===== config.mk =====
export PLATFORM = asap7
export DESIGN_NAME = udp_tx_framer_flat
export DESIGN_NICKNAME = d
export VERILOG_FILES = /design/src/rtl/udp_tx_framer_if.sv /design/src/rtl/udp_tx_framer.sv /design/src/flat_wrapper.sv
export SDC_FILE = /design/constraint.sdc
export NUM_CORES = 1
export LEC_CHECK = 0
export ABC_AREA = 0
export ABC_CLOCK_PERIOD_IN_PS = 930
export BUFFER_PORTS_ARGS = -buffer_cell BUFx2_ASAP7_75t_R
export CAP_MARGIN = 25
export CORE_UTILIZATION = 45
export CORNER = BC
export DETAILED_ROUTE_END_ITERATION = 8
export HOLD_SLACK_MARGIN = 5.0
export PLACE_DENSITY = 0.67
export RECOVER_POWER = 50
export SYNTH_ARGS = -nofsm -noshare
export SYNTH_HDL_FRONTEND = slang
export SYNTH_SLANG_ARGS = --single-unit

===== constraint.sdc =====
# times in ps, capacitances in fF
create_clock -name clk -period 930 [get_ports clk]
set_input_delay 139.5 -clock clk [delete_from_list [all_inputs] [get_ports clk]]
set_output_delay 139.5 -clock clk [all_outputs]
set_load 0.5 [all_outputs]

===== src/rtl/udp_tx_framer_if.sv =====
// UDP TX framer bus: user-side header/payload and IPv4-side request/stream.
// slave  = framer view, master = environment view (user + IP layer).
interface udp_tx_framer_if;
  // User side
  logic        udp_tx_start;
  logic [31:0] udp_txi_hdr_dst_ip_addr;
  logic [15:0] udp_txi_hdr_dst_port;
  logic [15:0] udp_txi_hdr_src_port;
  logic [15:0] udp_txi_hdr_data_length;
  logic [15:0] udp_txi_hdr_checksum;
  logic [7:0]  udp_txi_data_out;
  logic        udp_txi_data_out_valid;
  logic        udp_txi_data_out_last;
  logic        udp_tx_data_out_ready;
  logic [1:0]  udp_tx_result;
  // IPv4 side
  logic        ip_tx_start;
  logic [7:0]  ip_tx_hdr_protocol;
  logic [15:0] ip_tx_hdr_data_length;
  logic [31:0] ip_tx_hdr_dst_ip_addr;
  logic [7:0]  ip_tx_data_out;
  logic        ip_tx_data_out_valid;
  logic        ip_tx_data_out_last;
  logic [1:0]  ip_tx_result;
  logic        ip_tx_data_out_ready;

  modport slave (
    input  udp_tx_start, udp_txi_hdr_dst_ip_addr, udp_txi_hdr_dst_port,
           udp_txi_hdr_src_port, udp_txi_hdr_data_length, udp_txi_hdr_checksum,
           udp_txi_data_out, udp_txi_data_out_valid, udp_txi_data_out_last,
           ip_tx_result, ip_tx_data_out_ready,
    output udp_tx_data_out_ready, udp_tx_result, ip_tx_start, ip_tx_hdr_protocol,
           ip_tx_hdr_data_length, ip_tx_hdr_dst_ip_addr, ip_tx_data_out,
           ip_tx_data_out_valid, ip_tx_data_out_last
  );

  modport master (
    output udp_tx_start, udp_txi_hdr_dst_ip_addr, udp_txi_hdr_dst_port,
           udp_txi_hdr_src_port, udp_txi_hdr_data_length, udp_txi_hdr_checksum,
           udp_txi_data_out, udp_txi_data_out_valid, udp_txi_data_out_last,
           ip_tx_result, ip_tx_data_out_ready,
    input  udp_tx_data_out_ready, udp_tx_result, ip_tx_start, ip_tx_hdr_protocol,
           ip_tx_hdr_data_length, ip_tx_hdr_dst_ip_addr, ip_tx_data_out,
           ip_tx_data_out_valid, ip_tx_data_out_last
  );
endinterface


===== src/rtl/udp_tx_framer.sv =====
// UDP transmit framer: latches a UDP header, requests an IPv4 send (protocol 17),
// emits the 8-byte UDP header then passes the payload through to the IP layer.
// Optional macro UDP_TX_ZERO_CSUM_EN: transmit the checksum field as zero.
module udp_tx_framer (
  input logic            clk,
  input logic            reset,
  udp_tx_framer_if.slave bus
);

  typedef enum logic [1:0] {StIdle, StHdr, StPayload, StDrain} state_e;

  state_e      state_q, state_d;
  logic [15:0] src_q, dst_q, len_q, csum_q, ip_len_q;
  logic [31:0] ip_q;
  logic [2:0]  idx_q, idx_d;
  logic [15:0] cnt_q, cnt_d;
  logic [1:0]  result_q, result_d;
  logic        start_q;
  logic        accept, ip_err, at_end, in_xfer;
  logic [7:0]  hdr_byte;
  logic [15:0] csum_tx;

  assign accept  = (state_q == StIdle) && bus.udp_tx_start;
  assign ip_err  = (bus.ip_tx_result == 2'b10);
  assign at_end  = (cnt_q == len_q - 16'd1);
  assign in_xfer = bus.udp_txi_data_out_valid && bus.ip_tx_data_out_ready;

`ifdef UDP_TX_ZERO_CSUM_EN
  assign csum_tx = 16'h0000;
`else
  assign csum_tx = csum_q;
`endif

  assign bus.ip_tx_start           = start_q;
  assign bus.ip_tx_hdr_protocol    = 8'h11;
  assign bus.ip_tx_hdr_data_length = ip_len_q;
  assign bus.ip_tx_hdr_dst_ip_addr = ip_q;
  assign bus.udp_tx_result         = result_q;

  // Header byte selected from latched fields; ip_len_q doubles as the UDP length.
  always_comb begin
    hdr_byte = 8'h00;
    unique case (idx_q)
      3'd0: hdr_byte = src_q[15:8];
      3'd1: hdr_byte = src_q[7:0];
      3'd2: hdr_byte = dst_q[15:8];
      3'd3: hdr_byte = dst_q[7:0];
      3'd4: hdr_byte = ip_len_q[15:8];
      3'd5: hdr_byte = ip_len_q[7:0];
      3'd6: hdr_byte = csum_tx[15:8];
      3'd7: hdr_byte = csum_tx[7:0];
    endcase
  end

  // State, counters, result and latched header.
  always_ff @(posedge clk or negedge reset) begin
    if (!reset) begin
      state_q  <= StIdle;
      idx_q    <= 3'd0;
      cnt_q    <= 16'd0;
      result_q <= 2'b00;
      start_q  <= 1'b0;
      src_q    <= 16'd0;
      dst_q    <= 16'd0;
      len_q    <= 16'd0;
      csum_q   <= 16'd0;
      ip_len_q <= 16'd0;
      ip_q     <= 32'd0;
    end else begin
      state_q  <= state_d;
      idx_q    <= idx_d;
      cnt_q    <= cnt_d;
      result_q <= result_d;
      start_q  <= accept;
      if (accept) begin
        src_q    <= bus.udp_txi_hdr_src_port;
        dst_q    <= bus.udp_txi_hdr_dst_port;
        len_q    <= bus.udp_txi_hdr_data_length;
        csum_q   <= bus.udp_txi_hdr_checksum;
        ip_len_q <= bus.udp_txi_hdr_data_length + 16'd8;
        ip_q     <= bus.udp_txi_hdr_dst_ip_addr;
      end
    end
  end

  // Next state and stream outputs.
  always_comb begin
    state_d                   = state_q;
    idx_d                     = idx_q;
    cnt_d                     = cnt_q;
    result_d                  = result_q;
    bus.udp_tx_data_out_ready = 1'b0;
    bus.ip_tx_data_out        = 8'h00;
    bus.ip_tx_data_out_valid  = 1'b0;
    bus.ip_tx_data_out_last   = 1'b0;
    unique case (state_q)
      StIdle: begin
        if (bus.udp_tx_start) begin
          state_d  = StHdr;
          idx_d    = 3'd0;
          cnt_d    = 16'd0;
          result_d = 2'b01;
        end
      end
      StHdr: begin
        bus.ip_tx_data_out       = hdr_byte;
        bus.ip_tx_data_out_valid = 1'b1;
        bus.ip_tx_data_out_last  = (idx_q == 3'd7) && (len_q == 16'd0);
        if (ip_err) begin
          state_d  = StIdle;
          result_d = 2'b10;
        end else if (bus.ip_tx_data_out_ready) begin
          if (idx_q == 3'd7) begin
            if (len_q == 16'd0) begin
              state_d  = StIdle;
              result_d = 2'b11;
            end else begin
              state_d = StPayload;
              cnt_d   = 16'd0;
            end
          end else begin
            idx_d = idx_q + 3'd1;
          end
        end
      end
      StPayload: begin
        bus.ip_tx_data_out        = bus.udp_txi_data_out;
        bus.ip_tx_data_out_valid  = bus.udp_txi_data_out_valid;
        bus.ip_tx_data_out_last   = bus.udp_txi_data_out_last || at_end;
        bus.udp_tx_data_out_ready = bus.ip_tx_data_out_ready;
        if (ip_err) begin
          state_d  = StIdle;
          result_d = 2'b10;
        end else if (in_xfer) begin
          if (bus.udp_txi_data_out_last) begin
            state_d  = StIdle;
            result_d = at_end ? 2'b11 : 2'b10;
          end else if (at_end) begin
            // Length exhausted but user stream continues: discard the rest.
            state_d  = StDrain;
            result_d = 2'b10;
          end else begin
            cnt_d = cnt_q + 16'd1;
          end
        end
      end
      StDrain: begin
        bus.udp_tx_data_out_ready = 1'b1;
        if (bus.udp_txi_data_out_valid && bus.udp_txi_data_out_last) begin
          state_d = StIdle;
        end
      end
      default: state_d = StIdle;
    endcase
  end

endmodule

===== src/flat_wrapper.sv =====
// flat-port wrapper written by rule: the top's interface ports become plain ports
module udp_tx_framer_flat 
  (clk, reset, bus_udp_tx_start, bus_udp_txi_hdr_dst_ip_addr, bus_udp_txi_hdr_dst_port, bus_udp_txi_hdr_src_port, bus_udp_txi_hdr_data_length, bus_udp_txi_hdr_checksum, bus_udp_txi_data_out, bus_udp_txi_data_out_valid, bus_udp_txi_data_out_last, bus_ip_tx_result, bus_ip_tx_data_out_ready, bus_udp_tx_data_out_ready, bus_udp_tx_result, bus_ip_tx_start, bus_ip_tx_hdr_protocol, bus_ip_tx_hdr_data_length, bus_ip_tx_hdr_dst_ip_addr, bus_ip_tx_data_out, bus_ip_tx_data_out_valid, bus_ip_tx_data_out_last);
  udp_tx_framer_if bus_i ();
  input logic clk;
  input logic reset;
  input wire logic [$bits(bus_i.udp_tx_start)-1:0] bus_udp_tx_start;
  input wire logic [$bits(bus_i.udp_txi_hdr_dst_ip_addr)-1:0] bus_udp_txi_hdr_dst_ip_addr;
  input wire logic [$bits(bus_i.udp_txi_hdr_dst_port)-1:0] bus_udp_txi_hdr_dst_port;
  input wire logic [$bits(bus_i.udp_txi_hdr_src_port)-1:0] bus_udp_txi_hdr_src_port;
  input wire logic [$bits(bus_i.udp_txi_hdr_data_length)-1:0] bus_udp_txi_hdr_data_length;
  input wire logic [$bits(bus_i.udp_txi_hdr_checksum)-1:0] bus_udp_txi_hdr_checksum;
  input wire logic [$bits(bus_i.udp_txi_data_out)-1:0] bus_udp_txi_data_out;
  input wire logic [$bits(bus_i.udp_txi_data_out_valid)-1:0] bus_udp_txi_data_out_valid;
  input wire logic [$bits(bus_i.udp_txi_data_out_last)-1:0] bus_udp_txi_data_out_last;
  input wire logic [$bits(bus_i.ip_tx_result)-1:0] bus_ip_tx_result;
  input wire logic [$bits(bus_i.ip_tx_data_out_ready)-1:0] bus_ip_tx_data_out_ready;
  output wire logic [$bits(bus_i.udp_tx_data_out_ready)-1:0] bus_udp_tx_data_out_ready;
  output wire logic [$bits(bus_i.udp_tx_result)-1:0] bus_udp_tx_result;
  output wire logic [$bits(bus_i.ip_tx_start)-1:0] bus_ip_tx_start;
  output wire logic [$bits(bus_i.ip_tx_hdr_protocol)-1:0] bus_ip_tx_hdr_protocol;
  output wire logic [$bits(bus_i.ip_tx_hdr_data_length)-1:0] bus_ip_tx_hdr_data_length;
  output wire logic [$bits(bus_i.ip_tx_hdr_dst_ip_addr)-1:0] bus_ip_tx_hdr_dst_ip_addr;
  output wire logic [$bits(bus_i.ip_tx_data_out)-1:0] bus_ip_tx_data_out;
  output wire logic [$bits(bus_i.ip_tx_data_out_valid)-1:0] bus_ip_tx_data_out_valid;
  output wire logic [$bits(bus_i.ip_tx_data_out_last)-1:0] bus_ip_tx_data_out_last;
  assign bus_i.udp_tx_start = bus_udp_tx_start;
  assign bus_i.udp_txi_hdr_dst_ip_addr = bus_udp_txi_hdr_dst_ip_addr;
  assign bus_i.udp_txi_hdr_dst_port = bus_udp_txi_hdr_dst_port;
  assign bus_i.udp_txi_hdr_src_port = bus_udp_txi_hdr_src_port;
  assign bus_i.udp_txi_hdr_data_length = bus_udp_txi_hdr_data_length;
  assign bus_i.udp_txi_hdr_checksum = bus_udp_txi_hdr_checksum;
  assign bus_i.udp_txi_data_out = bus_udp_txi_data_out;
  assign bus_i.udp_txi_data_out_valid = bus_udp_txi_data_out_valid;
  assign bus_i.udp_txi_data_out_last = bus_udp_txi_data_out_last;
  assign bus_i.ip_tx_result = bus_ip_tx_result;
  assign bus_i.ip_tx_data_out_ready = bus_ip_tx_data_out_ready;
  assign bus_udp_tx_data_out_ready = bus_i.udp_tx_data_out_ready;
  assign bus_udp_tx_result = bus_i.udp_tx_result;
  assign bus_ip_tx_start = bus_i.ip_tx_start;
  assign bus_ip_tx_hdr_protocol = bus_i.ip_tx_hdr_protocol;
  assign bus_ip_tx_hdr_data_length = bus_i.ip_tx_hdr_data_length;
  assign bus_ip_tx_hdr_dst_ip_addr = bus_i.ip_tx_hdr_dst_ip_addr;
  assign bus_ip_tx_data_out = bus_i.ip_tx_data_out;
  assign bus_ip_tx_data_out_valid = bus_i.ip_tx_data_out_valid;
  assign bus_ip_tx_data_out_last = bus_i.ip_tx_data_out_last;
  udp_tx_framer u_core (.clk(clk), .reset(reset), .bus(bus_i));
endmodule

=== Word level (Yosys, flattened, before mapping) ===
Cells that the tools add are included.
Widths: inputs -> output; s select.

* Add/subtract/negate cells: 4
* Equality and inequality tests: 28
* Multiplexer cells: 41
* Reductions and logical operators: 14

{| class="wikitable"
|+ Operator list
! kind !! count
|-
| $mux 16 || 9
|-
| $pmux 8 s8 || 1
|-
| $pmux 16 s3 || 1
|-
| $mux 2 || 18
|-
| $add 16x1->16 const B || 1
|-
| $add 16x4->16 const B || 1
|-
| $eq 16x16->1 || 1
|-
| $logic_not 16->1 || 1
|-
| $ne 2x2->1 const B || 8
|-
| $pmux 8 s2 || 1
|-
| $sub 16x1->16 const B || 1
|-
| $eq 3x3->1 const B || 4
|-
| $mux 3 || 4
|-
| $reduce_and 10->1 || 1
|-
| $ne 3x1->1 const B || 3
|-
| $pmux 2 s4 || 1
|-
| $reduce_and 7->1 || 1
|-
| $eq 2x2->1 const B || 3
|-
| $eq 3x2->1 const B || 2
|-
| $ne 2x1->1 const B || 3
|-
| $pmux 1 s2 || 3
|-
| $pmux 2 s3 || 1
|-
| $pmux 3 s2 || 1
|-
| $reduce_and 6->1 || 1
|-
| other kinds (13) || 16
|}

* Register bits after elaboration: 136
* Output and inout port bits: 70

=== Logic depth before layout (Yosys ltp) ===
Gate-level depths: netlist (run 1).

* Depth in word-level cells: 7
* Depth in mapped cells: 11

=== Worst setup path after synthesis (run 1) ===
No wires, ideal clock.

* Kind: reg-to-output
* Start: reg, netlist name u_core.bus.ip_tx_hdr_data_length[1]
* End: out bus_ip_tx_data_out_last
* Arrival: 237.4 ps
* Setup slack: 553.1 ps
* Cell stages (with the launch flop): 9
* Path buffers: 1
* Path through: DFFASRHQNx1 BUFx6f AND5x1 AND5x1 XNOR2x2 OR5x1 OR5x1 NAND2x1 AO21x1

{| class="wikitable"
|+ RTL lines
! element !! RTL line !! text
|-
| end: declaration || flat_wrapper.sv:26 || <nowiki>output wire logic [$bits(bus_i.ip_tx_data_out_last)-1:0] bus_ip_tx_data_out_last;</nowiki>
|}

==> reports/qor.json, run 1 <==
{
  "postLayoutSetupSlackWorst": {"value": 449, "unit": "ps"},
  "worst_path_class_setup": {"value": "register to output port"},
  "core_area": {"value": 239, "unit": "sq um"},
  "rsz0062_at_grt": {"value": "no"},
  "clock_tree_from_tritoncts": {"value": "done"},
  "finalCritPeriodShare": {"value": 51.7, "unit": "%"},
  "initialDrtViolationCount": {"value": 161},
  "final-hold-violation-count": {"value": 0},
  "worstReg2RegStart": {"value": "u_core.state_q[0]$_DFFE_PN0P_"},
  "holdBufCountCts": {"value": 0},
  "wl_per_cell": {"value": 2.07, "unit": "microns"},
  "fin_hold_ws": {"value": 41.9, "unit": "ps"},
  "mostFrequentLayoutCell": {"value": "BUFx2"},
  "crit_path_start_kind": {"value": "register"},
  "place.detailed.instances": {"value": 1137},
  "power.density_cell_area": {"value": 9010, "unit": "nW/um^2"},
  "place.port_buffers": {"value": 173},
  "fin_setup_tns": {"value": 0, "unit": "ps"},
  "avgViaCountPerCell": {"value": 6.77},
  "global_route.overflow_total": {"value": 0},
  "synth_seq_area_share": {"value": 46.4, "unit": "%"},
  "irDropWorstVdd": {"value": 3300, "unit": "uV"},
  "clock-root-buffer": {"value": "BUFx4"},
  "start_util": {"value": 45.5, "unit": "%"},
  "detail_route.first_pass.iterations": {"value": 3},
  "design.die.area": {"value": 307, "unit": "sq um"},
  "max-cap-violations": {"value": 0},
  "utilization": {"value": 55.2, "unit": "%"},
  "global_route.usage.total": {"value": 9.61, "unit": "%"},
  "clkLatencyLatePin": {"value": 62, "unit": "ps"},
  "grt_max_degree": {"value": 113},
  "final-instance-count-excl-fill": {"value": 1167},
  "grt_first_pass_wirelength": {"value": 3730, "unit": "microns"},
  "syn_inst": {"value": 764},
  "period_minus_slack": {"value": 481, "unit": "ps"},
  "placed_wire_length_estimate": {"value": 1820, "unit": "microns"},
  "area_delta_synth_final": {"value": 21.2, "unit": "%"},
  "critical_path_cell_by_cell": {"value": "AND5x1 > AND5x1 > XNOR2x2 > OR5x1 > OR5x1 > NAND2x1 > AO21x1 > BUFx2"},
  "synth_flop_cell": {"value": "DFFASRHQNx1"},
  "cts_htree_levels": {"value": 4},
  "critPathCaptureType": {"value": "output port"},
  "buffer_levels_on_the_longest_clock_path": {"value": 2},
  "critical-path-slowest-cell": {"value": "DFFASRHQNx1"},
  "arrival": {"value": 342, "unit": "ps"},
  "remaining_drc_errors": {"value": 0},
  "floorplan.die.width": {"value": 17.5, "unit": "microns"},
  "worst_path_largest_cell_delay": {"value": 66, "unit": "ps"},
  "critPathBufInv": {"value": 1},
  "gp_congestion": {"value": 0.554},
  "io-pin-count": {"value": 182},
  "yosys.area.top_type_share": {"value": 46.4, "unit": "%"},
  "max_freq": {"value": 2080, "unit": "MHz"},
  "post_dp_cell_area": {"value": 127, "unit": "sq um"},
  "clock_sink_count": {"value": 133},
  "max_slew_margin": {"value": 33.0, "unit": "%"},
  "timing.hold.worst.class": {"value": "register to register"},
  "setup_viol": {"value": 0},
  "cts_inserted_buffers": {"value": 17},
  "ys_ff_latch": {"value": 133},
  "synth_area_leader": {"value": "DFFASRHQNx1"},
  "dp_worst_setup_slack": {"value": 482, "unit": "ps"},
  "p_total": {"value": 1.19, "unit": "mW"},
  "run_status": {"value": "finished clean"},
  "timing_max_transition_violations_final": {"value": 0},
  "cts_setup_buffers": {"value": 0},
  "wl": {"value": 2420, "unit": "microns"},
  "ctsResizeCount": {"value": 0},
  "ys_async_sr_fraction": {"value": 100, "unit": "%"},
  "syn_area": {"value": 109, "unit": "sq um"},
  "insertedDiodeCount": {"value": 0},
  "die_height": {"value": 17.5, "unit": "microns"},
  "syn_area_per_cell": {"value": 0.142, "unit": "sq um"},
  "yosys.cell_types.count": {"value": 37},
  "fill_cells": {"value": 1391},
  "worst-slew-pin-transition": {"value": 214, "unit": "ps"},
  "yosys-top-cells-area": {"value": "DFFASRHQNx1, AO21x1, NOR2x1"},
  "worstSetupStartpoint": {"value": "u_core.bus.ip_tx_hdr_data_length[1]$_DFFE_PN0P_"},
  "route.vias.total": {"value": 7899},
  "detail-route-antenna-nets": {"value": 0},
  "timing.hold.worst.start": {"value": "u_core.bus.udp_tx_result[1]$_DFFE_PN0P_"},
  "static-leakage-power": {"value": 63.7, "unit": "nW"},
  "worst_path_dominant_cell_family": {"value": "simple AND/OR/NAND/NOR gates"},
  "post-route-cell-area": {"value": 132, "unit": "sq um"},
  "cp_max_fo": {"value": 8},
  "synth.yosys.warnings": {"value": 1},
  "finClkSkew": {"value": 3.56, "unit": "ps"},
  "worst_ep_required_time": {"value": 791, "unit": "ps"},
  "final_cell_mix": {"value": "BUFx2, TIEHIx1, DFFASRHQNx1"},
  "drive_above_1_share": {"value": 34.2, "unit": "%"},
  "nets": {"value": 1154},
  "grt_pass1_vias": {"value": 7292},
  "cts.clk_slew.worst_paths": {"value": 12, "unit": "ps"},
  "number_of_standard_cell_rows_in_the_floorplan": {"value": 57}
}
state kept, by name, summed over array words and instances (netlist names):
name / flops
u_core.state_q: 2
u_core.bus.ip_tx_hdr_data_length: 16
u_core.dst_q: 16
u_core.bus.ip_tx_start: 1
u_core.cnt_q: 16
u_core.src_q: 16
u_core.idx_q: 3
u_core.len_q: 13
u_core.csum_q: 16
u_core.bus.ip_tx_hdr_dst_ip_addr: 32
u_core.bus.udp_tx_result: 2
cell type report:
class | count | area [sq um] | area share [%]
well taps | 114 | 3.32 | 2.53
clock buffers | 21 | 4.14 | 3.15
tie cells | 141 | 6.17 | 4.69
flip-flops and latches | 133 | 50.4 | 38.3
repair buffers | 177 | 13.0 | 9.86
clock inverters | 9 | 1.04 | 0.787
multi-input cells | 492 | 50.0 | 38.0
inverters | 80 | 3.53 | 2.68
where the power goes:
part / switching (mW) / internal, mW
combinational: 0.235 / 0.293
clock: 0.0932 / 0.131
sequential: 0.0944 / 0.339
synth_stat cells, types with 3 or more instances:
library cell and instances:
XNOR2x2 16, OR2x2 10, AOI21x1 16, INVx1 80, OR3x1 16, OA222x2 5
AO32x1 3, AND5x1 3, DFFASRHQNx1 133, NAND2x1 35, OAI22x1 23, AND2x2 56
OR5x1 3, OR4x1 4, AND4x1 8, OA22x2 7, BUFx6f 3, AO21x1 123
XOR2x2 11, AO22x1 8, OA21x2 37, OAI21x1 12, NOR2x1 66, AND3x1 17
BUFx2 52, OA211x2 6
cell families after synthesis:
group / Yosys count / share of synthesized area, %
simple gates: 222 / 18.4
other cells: 2 / 0.0806
flops: 133 / 46.4
buf+inv: 137 / 7.44
fa+ha+maj: 1 / 0.121
compound gates: 242 / 23.5
xor+xnor: 27 / 3.99
worst paths after layout:
kind / to / slack (ps) / cells after the start
worst max-delay path: bus_ip_tx_data_out_last / 449 / 8
worst min-delay path: u_core.bus.udp_tx_result[1]$_DFFE_PN0P_ / 42 / 1
worst max register to register: u_core.bus.ip_tx_hdr_data_length[15]$_DFFE_PN0P_ / 456 / 7
worst min register to register: u_core.bus.udp_tx_result[1]$_DFFE_PN0P_ / 42 / 1
max in group asynchronous: u_core.src_q[7]$_DFFE_PN0P_ / 695 / 2
min in group asynchronous: u_core.csum_q[12]$_DFFE_PN0P_ / 93 / 1
per-layer routing:
| metal | GRT usage, % | vias up | wire, microns |
|---|---|---|---|
| M3 | 18.2 | 491 | 1120 |
| M4 | 3.94 | 124 | 261 |
| M7 | 0 | - | 0 |
| M2 | 22.4 | 4315 | 928 |
| M1 | - | 2969 | - |
| M6 | 0 | 0 | 0 |
| M5 | 3.07 | 0 | 112 |
(Power assumes the default switching activity.)
==> run 2: changes to the inputs <==
ABC_CLOCK_PERIOD_IN_PS = 430   (was 930)
PLACE_DENSITY = 0.7   (was 0.67)
clock period = 430 ps   (was 930 ps; I/O delays follow)
==> reports/qor.json, run 2 (synthesis gave the netlist of run 1 again) <==
{
  "max_slew_margin": {"value": 11.6, "unit": "%", "change": "-21 points"},
  "cts_inserted_buffers": {"value": 17, "change": "unchanged"},
  "initialDrtViolationCount": {"value": 189, "change": "+17%"},
  "finClkSkew": {"value": 4.21, "unit": "ps", "change": "+0.641 ps"},
  "critPathCaptureType": {"value": "output port"},
  "clock_tree_from_tritoncts": {"value": "done"},
  "grt_max_degree": {"value": 134, "change": "+19%"},
  "place.port_buffers": {"value": 173, "change": "unchanged"},
  "buffer_levels_on_the_longest_clock_path": {"value": 2, "change": "unchanged"},
  "global_route.usage.total": {"value": 9.92, "unit": "%", "change": "+0.31 points"},
  "fill_cells": {"value": 1307, "change": "-6.0%"},
  "timing_max_transition_violations_final": {"value": 0, "change": "unchanged"},
  "placed_wire_length_estimate": {"value": 1840, "unit": "microns", "change": "+1.4%"},
  "cts_htree_levels": {"value": 4, "change": "unchanged"},
  "place.detailed.instances": {"value": 1142, "change": "+0.44%"},
  "max_freq": {"value": 2520, "unit": "MHz"},
  "worstSetupStartpoint": {"value": "u_core.bus.ip_tx_hdr_data_length[1]$_DFFE_PN0P_"},
  "mostFrequentLayoutCell": {"value": "BUFx2"},
  "drive_above_1_share": {"value": 34.7, "unit": "%", "change": "+0.50 points"},
  "area_delta_synth_final": {"value": 23.7, "unit": "%"},
  "final_cell_mix": {"value": "BUFx2, TIEHIx1, DFFASRHQNx1"},
  "fin_setup_tns": {"value": 0, "unit": "ps", "change": "unchanged"},
  "detail_route.first_pass.iterations": {"value": 4, "change": "+1"},
  "m4WireLength": {"value": 270, "unit": "microns", "change": "+3.4%"},
  "remaining_drc_errors": {"value": 0, "change": "unchanged"},
  "finalCritPeriodShare": {"value": 92.1, "unit": "%"},
  "nets": {"value": 1160, "change": "+0.52%"},
  "irDropWorstVdd": {"value": 7780, "unit": "uV", "change": "+140%"},
  "run_status": {"value": "finished clean"},
  "setup_viol": {"value": 0, "change": "unchanged"},
  "worstReg2RegStart": {"value": "u_core.bus.ip_tx_hdr_data_length[1]$_DFFE_PN0P_"},
  "worst_ep_required_time": {"value": 366, "unit": "ps", "change": "-425 ps"},
  "cp_max_fo": {"value": 8, "change": "unchanged"},
  "power.density_cell_area": {"value": 19300, "unit": "nW/um^2", "change": "+110%"},
  "insertedDiodeCount": {"value": 0, "change": "unchanged"},
  "routedLengthm2": {"value": 924, "unit": "microns", "change": "-0.43%"},
  "final-hold-violation-count": {"value": 0, "change": "unchanged"},
  "avgViaCountPerCell": {"value": 6.86, "change": "+1.4%"},
  "timing.hold.worst.start": {"value": "bus_udp_txi_hdr_src_port[1]"},
  "final-instance-count-excl-fill": {"value": 1175, "change": "+0.69%"},
  "crit_path_start_kind": {"value": "register"},
  "largest_register_ff_count": {"value": 32, "change": "unchanged"},
  "static-leakage-power": {"value": 64.6, "unit": "nW", "change": "+1.4%"},
  "period_minus_slack": {"value": 396, "unit": "ps"},
  "start_util": {"value": 45.5, "unit": "%", "change": "unchanged"},
  "global_route.overflow_total": {"value": 0, "change": "unchanged"},
  "ctsResizeCount": {"value": 0, "change": "unchanged"},
  "timing.hold.worst.class": {"value": "primary input to register"},
  "floorplan.die.width": {"value": 17.5, "unit": "microns", "change": "unchanged"},
  "clock_sink_count": {"value": 133, "change": "unchanged"},
  "io-pin-count": {"value": 182, "change": "unchanged"},
  "number_of_standard_cell_rows_in_the_floorplan": {"value": 57, "change": "unchanged"},
  "grt_first_pass_wirelength": {"value": 3850, "unit": "microns", "change": "+3.1%"},
  "cts_setup_buffers": {"value": 0, "change": "unchanged"},
  "worst-slew-pin-transition": {"value": 283, "unit": "ps", "change": "+68.5 ps"},
  "wl_per_cell": {"value": 2.12, "unit": "microns", "change": "+2.1%"},
  "cts.clk_slew.worst_paths": {"value": 14, "unit": "ps", "change": "+2 ps"},
  "wl_m3": {"value": 1160, "unit": "microns", "change": "+3.9%"},
  "die_height": {"value": 17.5, "unit": "microns", "change": "unchanged"},
  "wl": {"value": 2490, "unit": "microns", "change": "+2.9%"},
  "detail-route-antenna-nets": {"value": 0, "change": "unchanged"},
  "arrival": {"value": 332, "unit": "ps", "change": "-10 ps"},
  "grt_pass1_vias": {"value": 7378, "change": "+1.2%"},
  "worst_path_class_setup": {"value": "register to output port"},
  "clkLatencyLatePin": {"value": 63, "unit": "ps", "change": "about the same"},
  "clock-root-buffer": {"value": "BUFx4"},
  "route.vias.total": {"value": 8062, "change": "+2.1%"},
  "holdBufCountCts": {"value": 0, "change": "unchanged"},
  "max-cap-violations": {"value": 0, "change": "unchanged"},
  "design.die.area": {"value": 307, "unit": "sq um", "change": "unchanged"},
  "gp_congestion": {"value": 0.574, "change": "+3.7%"},
  "rsz0062_at_grt": {"value": "no"},
  "core_area": {"value": 239, "unit": "sq um", "change": "unchanged"}
}
run 2: changes by cell type in the layout (fill, tap and decap cells not counted):
cell | before | now
INVx3 | 4 | 2
INVx5 | 4 | 3
CKINVDCx5p33 | 1 | 2
CKINVDCx6p67 | 0 | 7
BUFx2 | 177 | 175
BUFx12 | 3 | 0
CKINVDCx8 | 0 | 1
BUFx3 | 0 | 5
BUFx6f | 1 | 3
run 2: where the power goes:
| group | leakage [nW] | total (mW) | internal (mW) | switching (mW) |
|---|---|---|---|---|
| Clock | 4.70 | 0.502 | 0.253 | 0.249 |
| Sequential | 15.1 | 0.923 | 0.732 | 0.190 |
| Combinational | 44.8 | 1.16 | 0.632 | 0.530 |
run 2: critical path, stage by stage, from the launching register on:
cell         delay (ps)
DFFASRHQNx1          61
AND5x1               37
AND5x1               36
XNOR2x2              27
OR5x1                26
OR5x1                43
NAND2x1              11
AO21x1               15
BUFx2                13
run 2: path summary, 6_finish.rpt:
path / slack [ps] / depth (start not counted) / end
max: 34 / 8 / bus_ip_tx_data_out_last
min: 13 / 2 / u_core.src_q[1]$_DFFE_PN0P_
max reg2reg: 82 / 8 / u_core.cnt_q[1]$_DFFE_PN0P_
min reg2reg: 40 / 1 / u_core.bus.udp_tx_result[1]$_DFFE_PN0P_
max in group asynchronous: 217 / 3 / u_core.cnt_q[3]$_DFFE_PN0P_
min in group asynchronous: 42 / 2 / u_core.csum_q[6]$_DFFE_PN0P_
run 2: final cells by class:
type / instances / area (sq um) / share of cell area (%)
Tie cell: 141 / 6.17 / 4.59
Timing Repair Buffer: 183 / 13.6 / 10.1
Inverter: 80 / 3.53 / 2.63
Tap cell: 114 / 3.32 / 2.48
Multi-Input combinational cell: 492 / 50.0 / 37.2
Clock inverter: 15 / 3.88 / 2.89
Clock buffer: 17 / 3.37 / 2.51
Sequential cell: 133 / 50.4 / 37.5
run 2: metrics by stage:
stage	total power, mW	hold slack (ps)	setup WS (ps)	utilization, %	area (sq um)
6_report	2.59	13.3	33.8	56.3	134
5_1_grt	2.67	9.42	24.7	56.3	134
4_1_cts	2.59	10.9	33.1	56.3	134
3_5_place_dp	2.09	40.9	88.2	53.3	127
3_3_place_gp	2.08	40.2	93.0	53.3	127
2_1_floorplan	1.87	38.3	121	-	115
run 2: per-layer routing:
| layer | share of wire (%) | global-route usage [%] |
|---|---|---|
| M2 | 37 | 22.8 |
| M3 | 47 | 18.9 |
| M4 | 11 | 3.87 |
| M5 | 5.3 | 3.56 |
| M6 | 0 | 0 |
| M7 | 0 | 0 |
==> run 3: changes to the inputs <==
BUFFER_PORTS_ARGS = unset   (was -buffer_cell BUFx2_ASAP7_75t_R)
CORE_UTILIZATION = 40   (was 45)
CTS_CLUSTER_DIAMETER = 30   (was unset)
DONT_BUFFER_PORTS = 1   (was unset)
PLACE_DENSITY = 0.57   (was 0.7)
==> reports/qor.json, run 3 (synthesis gave the netlist of run 1 again) <==
{
  "run_status": {"value": "finished with violations"},
  "failed_checks": {"value": "max-capacitance violations, max-slew violations"},
  "global_route.overflow_total": {"value": 0, "change": "unchanged"},
  "finalCritPeriodShare": {"value": 90.1, "unit": "%", "change": "-2.0 points"},
  "core_area": {"value": 266, "unit": "sq um", "change": "+11%"},
  "remaining_drc_errors": {"value": 0, "change": "unchanged"},
  "power.switching_fraction": {"value": 37.9, "unit": "%", "change": "+0.42 points"},
  "grt_pass1_vias": {"value": 6810, "change": "-7.7%"},
  "p_total": {"value": 2.47, "unit": "mW", "change": "-4.4%"},
  "static-leakage-power": {"value": 59.3, "unit": "nW", "change": "-8.2%"},
  "power_frac_comb": {"value": 42.4, "unit": "%", "change": "-2.5 points"},
  "critical-path-slowest-cell": {"value": "DFFASRHQNx1"},
  "setup_viol": {"value": 0, "change": "unchanged"},
  "number_of_standard_cell_rows_in_the_floorplan": {"value": 60, "change": "+5.3%"},
  "crit_path_end": {"value": "bus_ip_tx_data_out_last"},
  "drive_above_1_share": {"value": 26.5, "unit": "%", "change": "-8.2 points"},
  "worst-slew-pin-transition": {"value": 481, "unit": "ps", "change": "+198 ps"},
  "crit-reg2reg-capture": {"value": "u_core.cnt_q[1]$_DFFE_PN0P_"},
  "p_switching": {"value": 937, "unit": "uW", "change": "-3.4%"},
  "rsz0062_at_grt": {"value": "no"},
  "critPathCaptureType": {"value": "output port"},
  "insertedDiodeCount": {"value": 0, "change": "unchanged"},
  "worst_path_class_setup": {"value": "register to output port"},
  "worst_path_largest_cell_delay": {"value": 62, "unit": "ps", "change": "about the same"},
  "reg2reg_setup_slack": {"value": 76, "unit": "ps", "change": "-6 ps"},
  "holdBufCountCts": {"value": 58, "change": "+58"},
  "final_cell_mix": {"value": "TIEHIx1, DFFASRHQNx1, AO21x1"},
  "worst_ep_required_time": {"value": 366, "unit": "ps", "change": "about the same"},
  "timing.critical_path.depth": {"value": 7, "change": "-1"},
  "floorplan.die.width": {"value": 18.5, "unit": "microns", "change": "+5.4%"},
  "clock_power_share": {"value": 20.3, "unit": "%", "change": "+0.9 points"},
  "critical_path_cell_by_cell": {"value": "AND5x1 > AND5x1 > XNOR2x2 > OR5x1 > OR5x1 > NAND2x1 > AO21x1"},
  "clkLatencyLatePin": {"value": 63, "unit": "ps", "change": "about the same"},
  "die_height": {"value": 18.5, "unit": "microns", "change": "+5.4%"},
  "cp_max_fo": {"value": 8, "change": "unchanged"},
  "gp_congestion": {"value": 0.557, "change": "-2.9%"},
  "timing.hold.worst.class": {"value": "primary input to register"},
  "cts_setup_buffers": {"value": 0, "change": "unchanged"},
  "buffer_levels_on_the_longest_clock_path": {"value": 2, "change": "unchanged"},
  "finClkSkew": {"value": 5.30, "unit": "ps", "change": "+1.09 ps"},
  "area_delta_synth_final": {"value": 15.5, "unit": "%"},
  "timing_max_transition_violations_final": {"value": 134, "change": "+134"},
  "largest_register_ff_count": {"value": 32, "change": "unchanged"},
  "max_slew_margin": {"value": -50.3, "unit": "%", "change": "-62 points"},
  "irDropWorstVdd": {"value": 7670, "unit": "uV", "change": "-1.4%"},
  "multi_input_comb_area": {"value": 50.0, "unit": "sq um", "change": "unchanged"},
  "design.die.area": {"value": 341, "unit": "sq um", "change": "+11%"},
  "route.vias.total": {"value": 7593, "change": "-5.8%"},
  "initialDrtViolationCount": {"value": 202, "change": "+6.9%"},
  "power.density_cell_area": {"value": 19700, "unit": "nW/um^2", "change": "+2.3%"},
  "grt_first_pass_wirelength": {"value": 3920, "unit": "microns", "change": "+1.8%"},
  "max_freq": {"value": 2580, "unit": "MHz", "change": "+2.3%"},
  "fin_hold_ws": {"value": 9.72, "unit": "ps", "change": "-3.61 ps"},
  "place.port_buffers": {"value": 0, "change": "-100%"},
  "clock_tree_from_tritoncts": {"value": "done"},
  "cts.clk_slew.worst_paths": {"value": 13, "unit": "ps", "change": "about the same"},
  "wl_per_cell": {"value": 2.46, "unit": "microns", "change": "+16%"},
  "detail_route.first_pass.iterations": {"value": 4, "change": "unchanged"},
  "period_minus_slack": {"value": 387, "unit": "ps", "change": "-8.75 ps"},
  "final-hold-violation-count": {"value": 0, "change": "unchanged"},
  "worstReg2RegStart": {"value": "u_core.bus.ip_tx_hdr_data_length[1]$_DFFE_PN0P_"},
  "sequentialPowerShare": {"value": 37.3, "unit": "%", "change": "+1.6 points"},
  "critPathBufInv": {"value": 0, "change": "-1"},
  "cts_inserted_buffers": {"value": 17, "change": "unchanged"},
  "fill_cells": {"value": 1391, "change": "+6.4%"},
  "rr_worst_depth": {"value": 8, "change": "unchanged"},
  "grt_max_degree": {"value": 134, "change": "unchanged"},
  "nets": {"value": 1042, "change": "-10%"},
  "cell_internal_pwr": {"value": 1.53, "unit": "mW", "change": "-5.1%"},
  "arrival": {"value": 323, "unit": "ps", "change": "-9 ps"},
  "wl": {"value": 2620, "unit": "microns", "change": "+5.1%"},
  "mostFrequentLayoutCell": {"value": "TIEHIx1"},
  "placed_wire_length_estimate": {"value": 1880, "unit": "microns", "change": "+2.3%"},
  "fin_setup_tns": {"value": 0, "unit": "ps", "change": "unchanged"},
  "detail-route-antenna-nets": {"value": 0, "change": "unchanged"},
  "crit_path_start_kind": {"value": "register"},
  "cts_htree_levels": {"value": 4, "change": "unchanged"},
  "global_route.usage.total": {"value": 9.25, "unit": "%", "change": "-0.67 points"},
  "io-pin-count": {"value": 182, "change": "unchanged"},
  "clock_sink_count": {"value": 133, "change": "unchanged"},
  "worst_path_dominant_cell_family": {"value": "simple AND/OR/NAND/NOR gates"},
  "sequential_cell_area": {"value": 50.4, "unit": "sq um", "change": "unchanged"},
  "avgViaCountPerCell": {"value": 7.14, "change": "+4.1%"},
  "clock-root-buffer": {"value": "BUFx4"},
  "max-cap-violations": {"value": 1, "change": "+1"},
  "worstSetupStartpoint": {"value": "u_core.bus.ip_tx_hdr_data_length[1]$_DFFE_PN0P_"},
  "start_util": {"value": 40.8, "unit": "%", "change": "-4.7 points"}
}
[run 3: cell count changes in the layout (fill, tap and decap cells not counted)]
cell and change:
BUFx2 -117, CKINVDCx6p67 -3, INVx4 +3, BUFx3 -1, BUFx8 +1, CKINVDCx5p33 +1
INVx3 -1, INVx5 -1
[run 3: cell type report]
cell class | instances | area share [%]
repair buffers | 65 | 4.00
multi-input cells | 492 | 39.9
flip-flops and latches | 133 | 40.2
inverters | 80 | 2.81
clock inverters | 14 | 2.58
well taps | 120 | 2.79
clock buffers | 18 | 2.83
tie cells | 141 | 4.92
[run 3: stage by stage]
step | cells | util [%] | setup slack, ps | instance area [sq um]
4_1_cts | 1063 | 47.2 | 40.2 | 126
2_1_floorplan | 903 | - | 121 | 115
3_5_place_dp | 973 | 43.0 | 83.8 | 114
3_3_place_gp | 973 | 43.0 | 89.7 | 114
6_report | 1063 | 47.2 | 42.5 | 125
5_1_grt | 1063 | 47.2 | 31.0 | 125
[run 3: power by group through the flow]
stage	registers (mW)	clock network, mW	logic [mW]
after global routing	0.936	0.525	1.10
after detailed placement	0.927	0	1.03
after floorplan	0.867	0	0.999
after global placement	0.927	0	1.02
final	0.922	0.502	1.05
after CTS	0.920	0.509	1.05
[run 3: worst min path at each step]
| stage | start | end | cells after the start |
|---|---|---|---|
| floorplan | u_core.bus.udp_tx_result[1]$_DFFE_PN0P_ | u_core.bus.udp_tx_result[1]$_DFFE_PN0P_ | 1 |
| global placement | u_core.bus.udp_tx_result[1]$_DFFE_PN0P_ | u_core.bus.udp_tx_result[1]$_DFFE_PN0P_ | 1 |
| detailed placement | u_core.bus.udp_tx_result[1]$_DFFE_PN0P_ | u_core.bus.udp_tx_result[1]$_DFFE_PN0P_ | 1 |
| CTS | bus_udp_txi_hdr_data_length[3] | u_core.bus.ip_tx_hdr_data_length[3]$_DFFE_PN0P_ | 2 |
| global route | bus_udp_txi_hdr_dst_ip_addr[20] | u_core.bus.ip_tx_hdr_dst_ip_addr[20]$_DFFE_PN0P_ | 2 |
| finish | bus_udp_txi_hdr_data_length[3] | u_core.bus.ip_tx_hdr_data_length[3]$_DFFE_PN0P_ | 2 |
[run 3: layer usage]
metal  track usage (%)  vias to the layer above  routed length, microns
M7                   0                        -                       0
M6                   0                        0                       0
M5                3.49                        0                     144
M4                4.05                      117                     270
M3                16.7                      471                    1170
M2                21.7                     4258                    1030
M1                   -                     2747                       -
